File: src/rtl/riscv_pkg.sv
// Shared RV32I definitions: result-select and ALU codes plus default datapath widths.
package riscv_pkg;

  localparam int XLEN_DEF   = 32;
  localparam int REG_AW_DEF = 5;

  typedef enum logic [1:0] {
    RES_ALU = 2'b00,
    RES_MEM = 2'b01,
    RES_PC4 = 2'b10,
    RES_IMM = 2'b11
  } result_src_e;

  typedef enum logic [2:0] {
    ALU_AND = 3'b000,
    ALU_OR  = 3'b001,
    ALU_ADD = 3'b010,
    ALU_XOR = 3'b011,
    ALU_SLT = 3'b100,
    ALU_SUB = 3'b110
  } alu_ctrl_e;

  // A load is the only producer whose result is not ready for forwarding out of execute.
  function automatic logic is_load(input logic [1:0] result_src);
    return result_src == RES_MEM;
  endfunction

endpackage

File: src/rtl/hazard_unit.sv
// Combinational load-use detection and redirect handling for the ID/EX boundary.
module hazard_unit
  import riscv_pkg::*;
#(
  parameter int REG_AW = REG_AW_DEF
) (
  input  logic              ValidE,
  input  logic [1:0]        ResultSrcE,
  input  logic [REG_AW-1:0] RdE,
  input  logic [REG_AW-1:0] Rs1D,
  input  logic [REG_AW-1:0] Rs2D,
  input  logic              PCSrcE,
  output logic              StallF,
  output logic              StallD,
  output logic              FlushD,
  output logic              bubble_o
);

  logic lu;

  // Both source fields are compared for every opcode; x0 never creates a dependency.
  assign lu = ValidE & is_load(ResultSrcE) & (RdE != '0) &
              ((RdE == Rs1D) | (RdE == Rs2D));

  // A redirect wins over a load-use stall: the dependent instruction is wrong-path anyway.
  assign StallF   = lu & ~PCSrcE;
  assign StallD   = lu & ~PCSrcE;
  assign FlushD   = PCSrcE;
  assign bubble_o = lu | PCSrcE;

endmodule

File: src/rtl/id_ex_stage.sv
// Decode-to-execute pipeline register with load-use bubbling and redirect squashing.
// Define HAZARD_STATS_EN to add saturating stall/flush counters (CNT_W wide).
module id_ex_stage
  import riscv_pkg::*;
#(
  parameter int XLEN   = XLEN_DEF,
  parameter int REG_AW = REG_AW_DEF
`ifdef HAZARD_STATS_EN
  ,parameter int CNT_W = 16
`endif
) (
  input  logic              clk,
  input  logic              rst,
  input  logic              RegWriteD,
  input  logic              MemWriteD,
  input  logic              ALUSrcD,
  input  logic              JumpD,
  input  logic              BranchD,
  input  logic              JalrD,
  input  logic [1:0]        ResultSrcD,
  input  logic [2:0]        ALUControlD,
  input  logic [XLEN-1:0]   RD1D,
  input  logic [XLEN-1:0]   RD2D,
  input  logic [XLEN-1:0]   ImmExtD,
  input  logic [XLEN-1:0]   PCD,
  input  logic [XLEN-1:0]   PCPlus4D,
  input  logic [REG_AW-1:0] Rs1D,
  input  logic [REG_AW-1:0] Rs2D,
  input  logic [REG_AW-1:0] RdD,
  input  logic              PCSrcE,
  output logic              RegWriteE,
  output logic              MemWriteE,
  output logic              ALUSrcE,
  output logic              JumpE,
  output logic              BranchE,
  output logic              JalrE,
  output logic [1:0]        ResultSrcE,
  output logic [2:0]        ALUControlE,
  output logic [XLEN-1:0]   RD1E,
  output logic [XLEN-1:0]   RD2E,
  output logic [XLEN-1:0]   ImmExtE,
  output logic [XLEN-1:0]   PCE,
  output logic [XLEN-1:0]   PCPlus4E,
  output logic [REG_AW-1:0] Rs1E,
  output logic [REG_AW-1:0] Rs2E,
  output logic [REG_AW-1:0] RdE,
  output logic              ValidE,
  output logic              StallF,
  output logic              StallD,
  output logic              FlushD
`ifdef HAZARD_STATS_EN
  ,output logic [CNT_W-1:0] stall_cnt
  ,output logic [CNT_W-1:0] flush_cnt
`endif
);

  localparam int EW = 1 + 6 + 2 + 3 + 5 * XLEN + 3 * REG_AW;

  logic          bubble;
  logic [EW-1:0] ex_d;
  logic [EW-1:0] ex_q;

  hazard_unit #(
    .REG_AW(REG_AW)
  ) u_hazard (
    .ValidE    (ValidE),
    .ResultSrcE(ResultSrcE),
    .RdE       (RdE),
    .Rs1D      (Rs1D),
    .Rs2D      (Rs2D),
    .PCSrcE    (PCSrcE),
    .StallF    (StallF),
    .StallD    (StallD),
    .FlushD    (FlushD),
    .bubble_o  (bubble)
  );

  // A bubble is an all-zero word, so ValidE and every control bit drop together.
  assign ex_d = bubble ? '0 :
                {1'b1, RegWriteD, MemWriteD, ALUSrcD, JumpD, BranchD, JalrD,
                 ResultSrcD, ALUControlD, RD1D, RD2D, ImmExtD, PCD, PCPlus4D,
                 Rs1D, Rs2D, RdD};

  always_ff @(posedge clk or posedge rst) begin
    if (rst) ex_q <= '0;
    else     ex_q <= ex_d;
  end

  assign {ValidE, RegWriteE, MemWriteE, ALUSrcE, JumpE, BranchE, JalrE,
          ResultSrcE, ALUControlE, RD1E, RD2E, ImmExtE, PCE, PCPlus4E,
          Rs1E, Rs2E, RdE} = ex_q;

`ifdef HAZARD_STATS_EN
  logic [CNT_W-1:0] stall_cnt_q;
  logic [CNT_W-1:0] flush_cnt_q;

  // Counters stick at all-ones instead of wrapping so long runs still read as "many".
  always_ff @(posedge clk or posedge rst) begin
    if (rst) begin
      stall_cnt_q <= '0;
      flush_cnt_q <= '0;
    end else begin
      if (StallD && (stall_cnt_q != '1)) stall_cnt_q <= stall_cnt_q + 1'b1;
      if (PCSrcE && (flush_cnt_q != '1)) flush_cnt_q <= flush_cnt_q + 1'b1;
    end
  end

  assign stall_cnt = stall_cnt_q;
  assign flush_cnt = flush_cnt_q;
`endif

endmodule
File: config.mk
export PLATFORM = asap7
export DESIGN_NAME = id_ex_stage
export DESIGN_NICKNAME = d
export VERILOG_FILES = /design/src/rtl/riscv_pkg.sv /design/src/rtl/hazard_unit.sv /design/src/rtl/id_ex_stage.sv
export SDC_FILE = /design/constraint.sdc
export NUM_CORES = 1
export LEC_CHECK = 0
export ABC_AREA = 1
export BUFFER_PORTS_ARGS = -buffer_cell BUFx2_ASAP7_75t_R
export CAP_MARGIN = 10
export CELL_PAD_IN_SITES_DETAIL_PLACEMENT = 0
export CELL_PAD_IN_SITES_GLOBAL_PLACEMENT = 1
export CORE_MARGIN = 1
export CORE_UTILIZATION = 41
export CORNER = BC
export DETAILED_ROUTE_END_ITERATION = 10
export PLACE_DENSITY_LB_ADDON = 0.1
export SLEW_MARGIN = 25
export SYNTH_ARGS = -nofsm -noshare
export SYNTH_HDL_FRONTEND = slang
export SYNTH_SLANG_ARGS = --single-unit
File: constraint.sdc
# times in ps, capacitances in fF
create_clock -name clk -period 420 [get_ports clk]
set_input_delay 42 -clock clk [delete_from_list [all_inputs] [get_ports clk]]
set_output_delay 42 -clock clk [all_outputs]
set_load 2 [all_outputs]
==> impl_results.md, run 1 <==
* Min-delay worst type: in2reg
* Reg clk slew, reported paths at between 15 and 20 ps
* Area of the multi-input gates at ~46 um^2
* # nets final at around 1800
* Core ar. at 332.1 um^2
* Detailed Routing Iterations Pass 1 at 4
* Power Density at 7330 mW/mm^2
* FMAX at 3.635 GHz
* Largest reg by FF count: ex_q
* Leakage at 81.98 nW
* Total number of vias at 8796
* Hold-fix buffers, CTS at 186
* Hold EP: ex_q[61]
* R2R setup slack at around 180 ps
* P_int at 0.9851 mW
* Worst slew pin tran at 180.1 ps
* Post-route cell area at between 150 and 200 um^2
* Critical path startpoint category: register
* Largest net degree at the start of global routing at 90
* Largest regs: ex_q x187
* Reg area at 70.89 um^2
* Combinational power share at 22.9%
* Min-delay src: PCD[14]
* Fin crit share at ~65%
* Hold Path Depth at 4
* Core Util, Final at 58.72%
* Post-synth cell types at 19
* Clock Sinks at 187
* Fill cells at 1787
* Iteration-0 DRC Markers at roughly 150
* Psw at 0.4443 mW
* Min cycle time layout at around 280 ps
* Placement Rows at 67
* Critical R2R Launch: ex_q[4]
* Hpwl dp at 2.290 mm
* Worst r2r path cells at 7
* Post-synthesis register bit count at around 190
* CTS Buf Count at 17
* Buffers on Ports at 378
* Setup total negative slack at 0 ps
* Crit path capture type: output pin
* Worst skew pair latency at 64 ps
* Final ANT Viol Nets at 0
* Worst EP arrival at between 200 and 250 ps
* Resized cells post-CTS at 0
* Critical Path RT at approximately 380 ps
* Gr usage total at under 10%
* Max FFs per register at 187
* Wire length on M2 at around 1 mm
* Starting Density at 41.87%
* DR top layer: M5
* M4 wire length at 395 um
* Crit-path max FO at 6
* Postcts setup bufs at 0
* Routability congestion estimate at 0.5433
* # IOs at 379
* Vias in the first global route at between 9000 and 10000
* Seq pwr share at 36.2%
* Final setup viols at 0
* Overflow after GRT at 0
* Mapped Area at 139.1 um^2
* First-pass GRT wire length at 4.655 mm
* Maximum root-to-sink buffer count at 2
* Die height at 20.42 um
* Share of cells above drive strength 1 at 46.58%
* Area grow syn2layout at 40.24%
* Final Skew at 4.867 ps
* Ys Warns at 1
* Gate Count Post-Synth at 816
* Slew Viols, Final at 0
* Syn_area_per_cell at 0.1704 um^2
* Max_slew headroom at 43.73%
* R2R Path End: ex_q[76]
* Die area at around 420 um^2
* Total wire length at 2.994 mm
* Placed inst area at ~180 um^2
* Crit Path Class: reg2out
* Sw Ratio at 31.08%
* Diodes inserted at 0
* Post-route DRC violation count at 0
* Final hold viol count at 0
* WL M3 at approximately 1.4 mm
* Maximum VDD drop at 2.812 mV
* Die X at between 20 and 25 um
* Outcome: finished clean
* Post-synthesis sequential area ratio at 50.98%
* Avg Vias per Cell at 5.132
* Root Driver: BUFx4
* CTS tree: built
* WL/cell at 1.747 um
* Clock power frac at 40.9%
* Max Cap Viol at 0
* CTS HTree Levels at 4
* Unrepaired setup endpoints after global routing: false
cells in the final DEF, fill, tap and decap left out, drive strengths merged:
master,n
AND2,2
NOR3,186
XOR2,2
NAND3,2
OR3,1
XNOR2,8
BUF,614
NOR2,5
INV,383
AOI21,1
DFFASRHQN,187
TIEHI,187
AND3,1
AO21,1
logic make-up after synthesis:
group	count (synthesis)	share of synthesized area (%)
XOR/XNOR	10	1.153
AO/OA/AOI/OAI	2	0.1468
buffers and inverters	419	16.01
AND/OR/NAND/NOR	197	31.68
flip-flops	187	50.98
other	1	0.03145
worst max-delay path by stage:
stage / slack, ps / depth (start not counted) / start / end
finish: 145 / 6 / ex_q[4] / StallF
floorplan: 25 / 1 / rst / ex_q[0]
CTS: 142 / 6 / ex_q[4] / StallF
global route: 135 / 6 / ex_q[4] / StallD
global placement: 167 / 7 / Rs2D[3] / ex_q[160]
detailed placement: 188 / 8 / Rs2D[4] / ex_q[165]
power by group through the flow:
stage          Combinational (mW)  Sequential, mW  Clock (mW)
2_1_floorplan               0.190           0.531           0
4_1_cts                     0.328           0.518       0.597
3_3_place_gp                0.287           0.528           0
3_5_place_dp                0.288           0.529           0
6_report                    0.328           0.517       0.585
5_1_grt                     0.345           0.518       0.614
per-stage QoR:
stage	total power, mW	hold slack [ps]	setup slack (ps)	cells
5_1_grt	1.478	0.08564	135.5	1714
6_report	1.429	3.071	144.9	1714
2_1_floorplan	0.7213	45.91	25.05	1002
4_1_cts	1.443	0.5467	142.5	1710
3_5_place_dp	0.8170	59.93	188.0	1492
3_3_place_gp	0.8153	59.69	167.1	1491
area by class of cell:
cell class / count / area share (%)
Clock buffer: 24 / 2.415
Clock inverter: 8 / 0.4187
Inverter: 375 / 8.433
Multi-Input combinational cell: 209 / 23.52
Sequential cell: 187 / 36.35
Tap cell: 134 / 2.004
Tie cell: 187 / 4.194
Timing Repair Buffer: 590 / 22.67
worst max-delay path: stages, from the launching register on:
cell	delay, ps
DFFASRHQNx1	53
XNOR2x2	25
NOR2x1	10
NAND3x1	13
AOI21x1	23
AND2x2	26
BUFx2	16
per-layer routing:
layer  track usage, %  vias up
M7                  0        -
M6                  0        0
M5              3.338        0
M4              5.150      212
M3              17.68      550
M2              18.26     4578
M1                  -     3456
synthesized netlist by cell type:
cell type / n / area share, %
INVx1: 374 / 12
DFFASRHQNx1: 187 / 51
NOR3x2: 100 / 21
NOR3x1: 86 / 9.9
BUFx2: 23 / 1.2
BUFx12f: 13 / 2.5
XNOR2x2: 8 / 0.92
BUFx3: 7 / 0.44
NOR2x1: 5 / 0.31
AND2x2: 2 / 0.13
NAND3x1: 2 / 0.23
XOR2x2: 2 / 0.23
AND3x1: 1 / 0.063
AO21x1: 1 / 0.063
AOI21x1: 1 / 0.084
BUFx6f: 1 / 0.10
INVx2: 1 / 0.042
OR3x1: 1 / 0.063
TIEHIx1: 1 / 0.031
Power figures use the tool's default switching activity.
==> inputs of run 2 (changes only) <==
- CORE_UTILIZATION: 41 -> 37
- clock period: 420 -> 240 ps (I/O delays scaled with it)
==> impl_results.md, run 2 (synthesis results as in run 1) <==
* Min-delay worst type: in2reg
* Max_slew headroom at 63.09%
* Maximum root-to-sink buffer count at 2
* Clock Sinks at 187
* Crit Path Class: reg2out
* Die X at 21.39 um
* Die height at approximately 21 um
* WL/cell at 1.581 um
* Crit-path max FO at 4
* Min-delay src: RD2D[9]
* Iteration-0 DRC Markers at 170
* CTS tree: built
* Final Skew at about 4.6 ps
* Unrepaired setup endpoints after global routing: true
* Critical R2R Launch: ex_q[2]
* Min cycle time layout at 244.0 ps
* Fin crit share at 101.7%
* Hold EP: ex_q[120]
* Critical Path RT at 216 ps
* Total wire length at 3.261 mm
* CTS HTree Levels at 4
* Worst skew pair latency at 64 ps
* Hpwl dp at 2.378 mm
* R2R setup slack at -0.08 ps
* Vias in the first global route at 9836
* Final ANT Viol Nets at 0
* Maximum VDD drop at 5.423 mV
* Placed cells at 1515
* Outcome: complete, but fails checks
* Largest net degree at the start of global routing at 39
* # IOs at 379
* Failing checks: negative setup slack
* Starting Density at a little under two fifths
* Most frequent cells in the layout: BUFx2 (890), INVx1 (373), DFFASRHQNx1 (187), TIEHIx1 (187), NOR3x2 (100)
* Reg clk slew, reported paths at between 10 and 15 ps
* Pre-CTS WS at roughly 33 ps
* CTS Buf Count at 17
* Max Cap Viol at 0
* Diodes inserted at 0
* First-pass GRT wire length at 4.946 mm
* Worst r2r path cells at 9
* Commonest non-fill, non-tap cell in the layout: BUFx2
* Critical path startpoint category: register
* Core ar. at 370.6 um^2
* Post-Layout Cell Count at 2062
* Leakage at 99.38 nW
* Core Util, Final at 59.75%
* Detailed Routing Iterations Pass 1 at 4
* Setup slack after layout at -4.003 ps
* Total number of vias at between 10000 and 15000
* Root Driver: BUFx4
* Buffers on Ports at 378
* Power Density at 11720 mW/mm^2
* Largest regs: ex_q x187
* Routability congestion estimate at 0.5579
* # nets final at 2099
* R2R Path End: ex_q[136]
* Share of cells above drive strength 1 at approximately 56%
* Worst slew pin tran at 118.1 ps
* Overall Power at 2.594 mW
* Slew Viols, Final at 0
* Worst EP arrival at 220 ps
* Largest reg by FF count: ex_q
* Hold_ws at approximately 3.2 ps
* FMAX at approximately 4.1 GHz
* Overflow after GRT at 0
* Post-route DRC violation count at 0
* Final hold viol count at 0
* Crit path capture type: output pin
* Die area at 457.4 um^2
* Avg Vias per Cell at 5.010
* Area grow syn2layout at 59.23%
* Hold Path Depth at 5
* Final setup viols at 3
* Max FFs per register at 187
* Gr usage total at around 8.6%
* Placement Rows at 71
-- run 2: cell count changes in the layout (fill, tap and decap cells not counted), moves of 2 or more --
| cell | delta |
|---|---|
| INVx3 | +2 |
| BUFx8 | -2 |
| BUFx6f | +16 |
| BUFx2 | +324 |
| BUFx12 | +2 |
| BUFx3 | +4 |
| INVx5 | -7 |
-- run 2: per-layer routing --
| metal | track usage, % | vias to the layer above | routed length, um |
|---|---|---|---|
| M1 | - | 4140 | - |
| M2 | 18.05 | 5401 | 1125 |
| M3 | 16.76 | 577 | 1589 |
| M4 | 4.021 | 212 | 364 |
| M5 | 3.541 | 0 | 182 |
| M6 | 0 | 0 | 0 |
| M7 | 0 | - | 0 |
-- run 2: power breakdown --
part,switching [mW],internal (mW),total [mW],leakage [nW]
Clock,0.419,0.575,0.994,4.85
Combinational,0.331,0.363,0.694,73.9
Sequential,0.0214,0.884,0.906,20.6
Total,0.771,1.82,2.59,99.4
-- run 2: layout make-up --
| type | count | area (um^2) |
|---|---|---|
| clock buffers | 25 | 4.899 |
| clock inverters | 4 | 0.3208 |
| fillers | 1994 | 149.2 |
| inverters | 375 | 16.46 |
| multi-input cells | 209 | 45.93 |
| flip-flops and latches | 187 | 70.89 |
| well taps | 142 | 4.141 |
| tie cells | 187 | 8.179 |
| repair buffers | 933 | 70.61 |
-- run 2: worst max-delay path: stages (launching register included) --
cell         delay, ps
DFFASRHQNx1         52
XNOR2x2             25
NOR2x1              10
NAND3x1             14
AOI21x1             11
BUFx6f              15
AND2x4              15
BUFx6f              13
-- run 2: worst max path at each step --
stage / end / depth (start not counted) / from / slack, ps
2_1_floorplan: StallF / 8 / ex_q[4] / 35
3_3_place_gp: ex_q[42] / 7 / ex_q[4] / 35
3_5_place_dp: ex_q[42] / 7 / ex_q[4] / 33
4_1_cts: StallF / 7 / ex_q[3] / -11
5_1_grt: StallF / 7 / ex_q[3] / -16
6_report: StallF / 7 / ex_q[2] / -4
-- run 2: timing repair --
action,CTS,global route
gates resized for setup,7,9
setup buffers,2,2
hold buffers,311,203
pin swaps,4,3
endpoints found under the hold margin,232,90
endpoints found under the setup margin,2,8
-- run 2: stage by stage --
step / setup TNS, ps / area [um^2]
6_report: -8.072 / 221.4
5_1_grt: -205.3 / 221.4
4_1_cts: -22.51 / 206.1
3_5_place_dp: 0 / 177.8
3_3_place_gp: 0 / 177.8
2_1_floorplan: 0 / 147.2
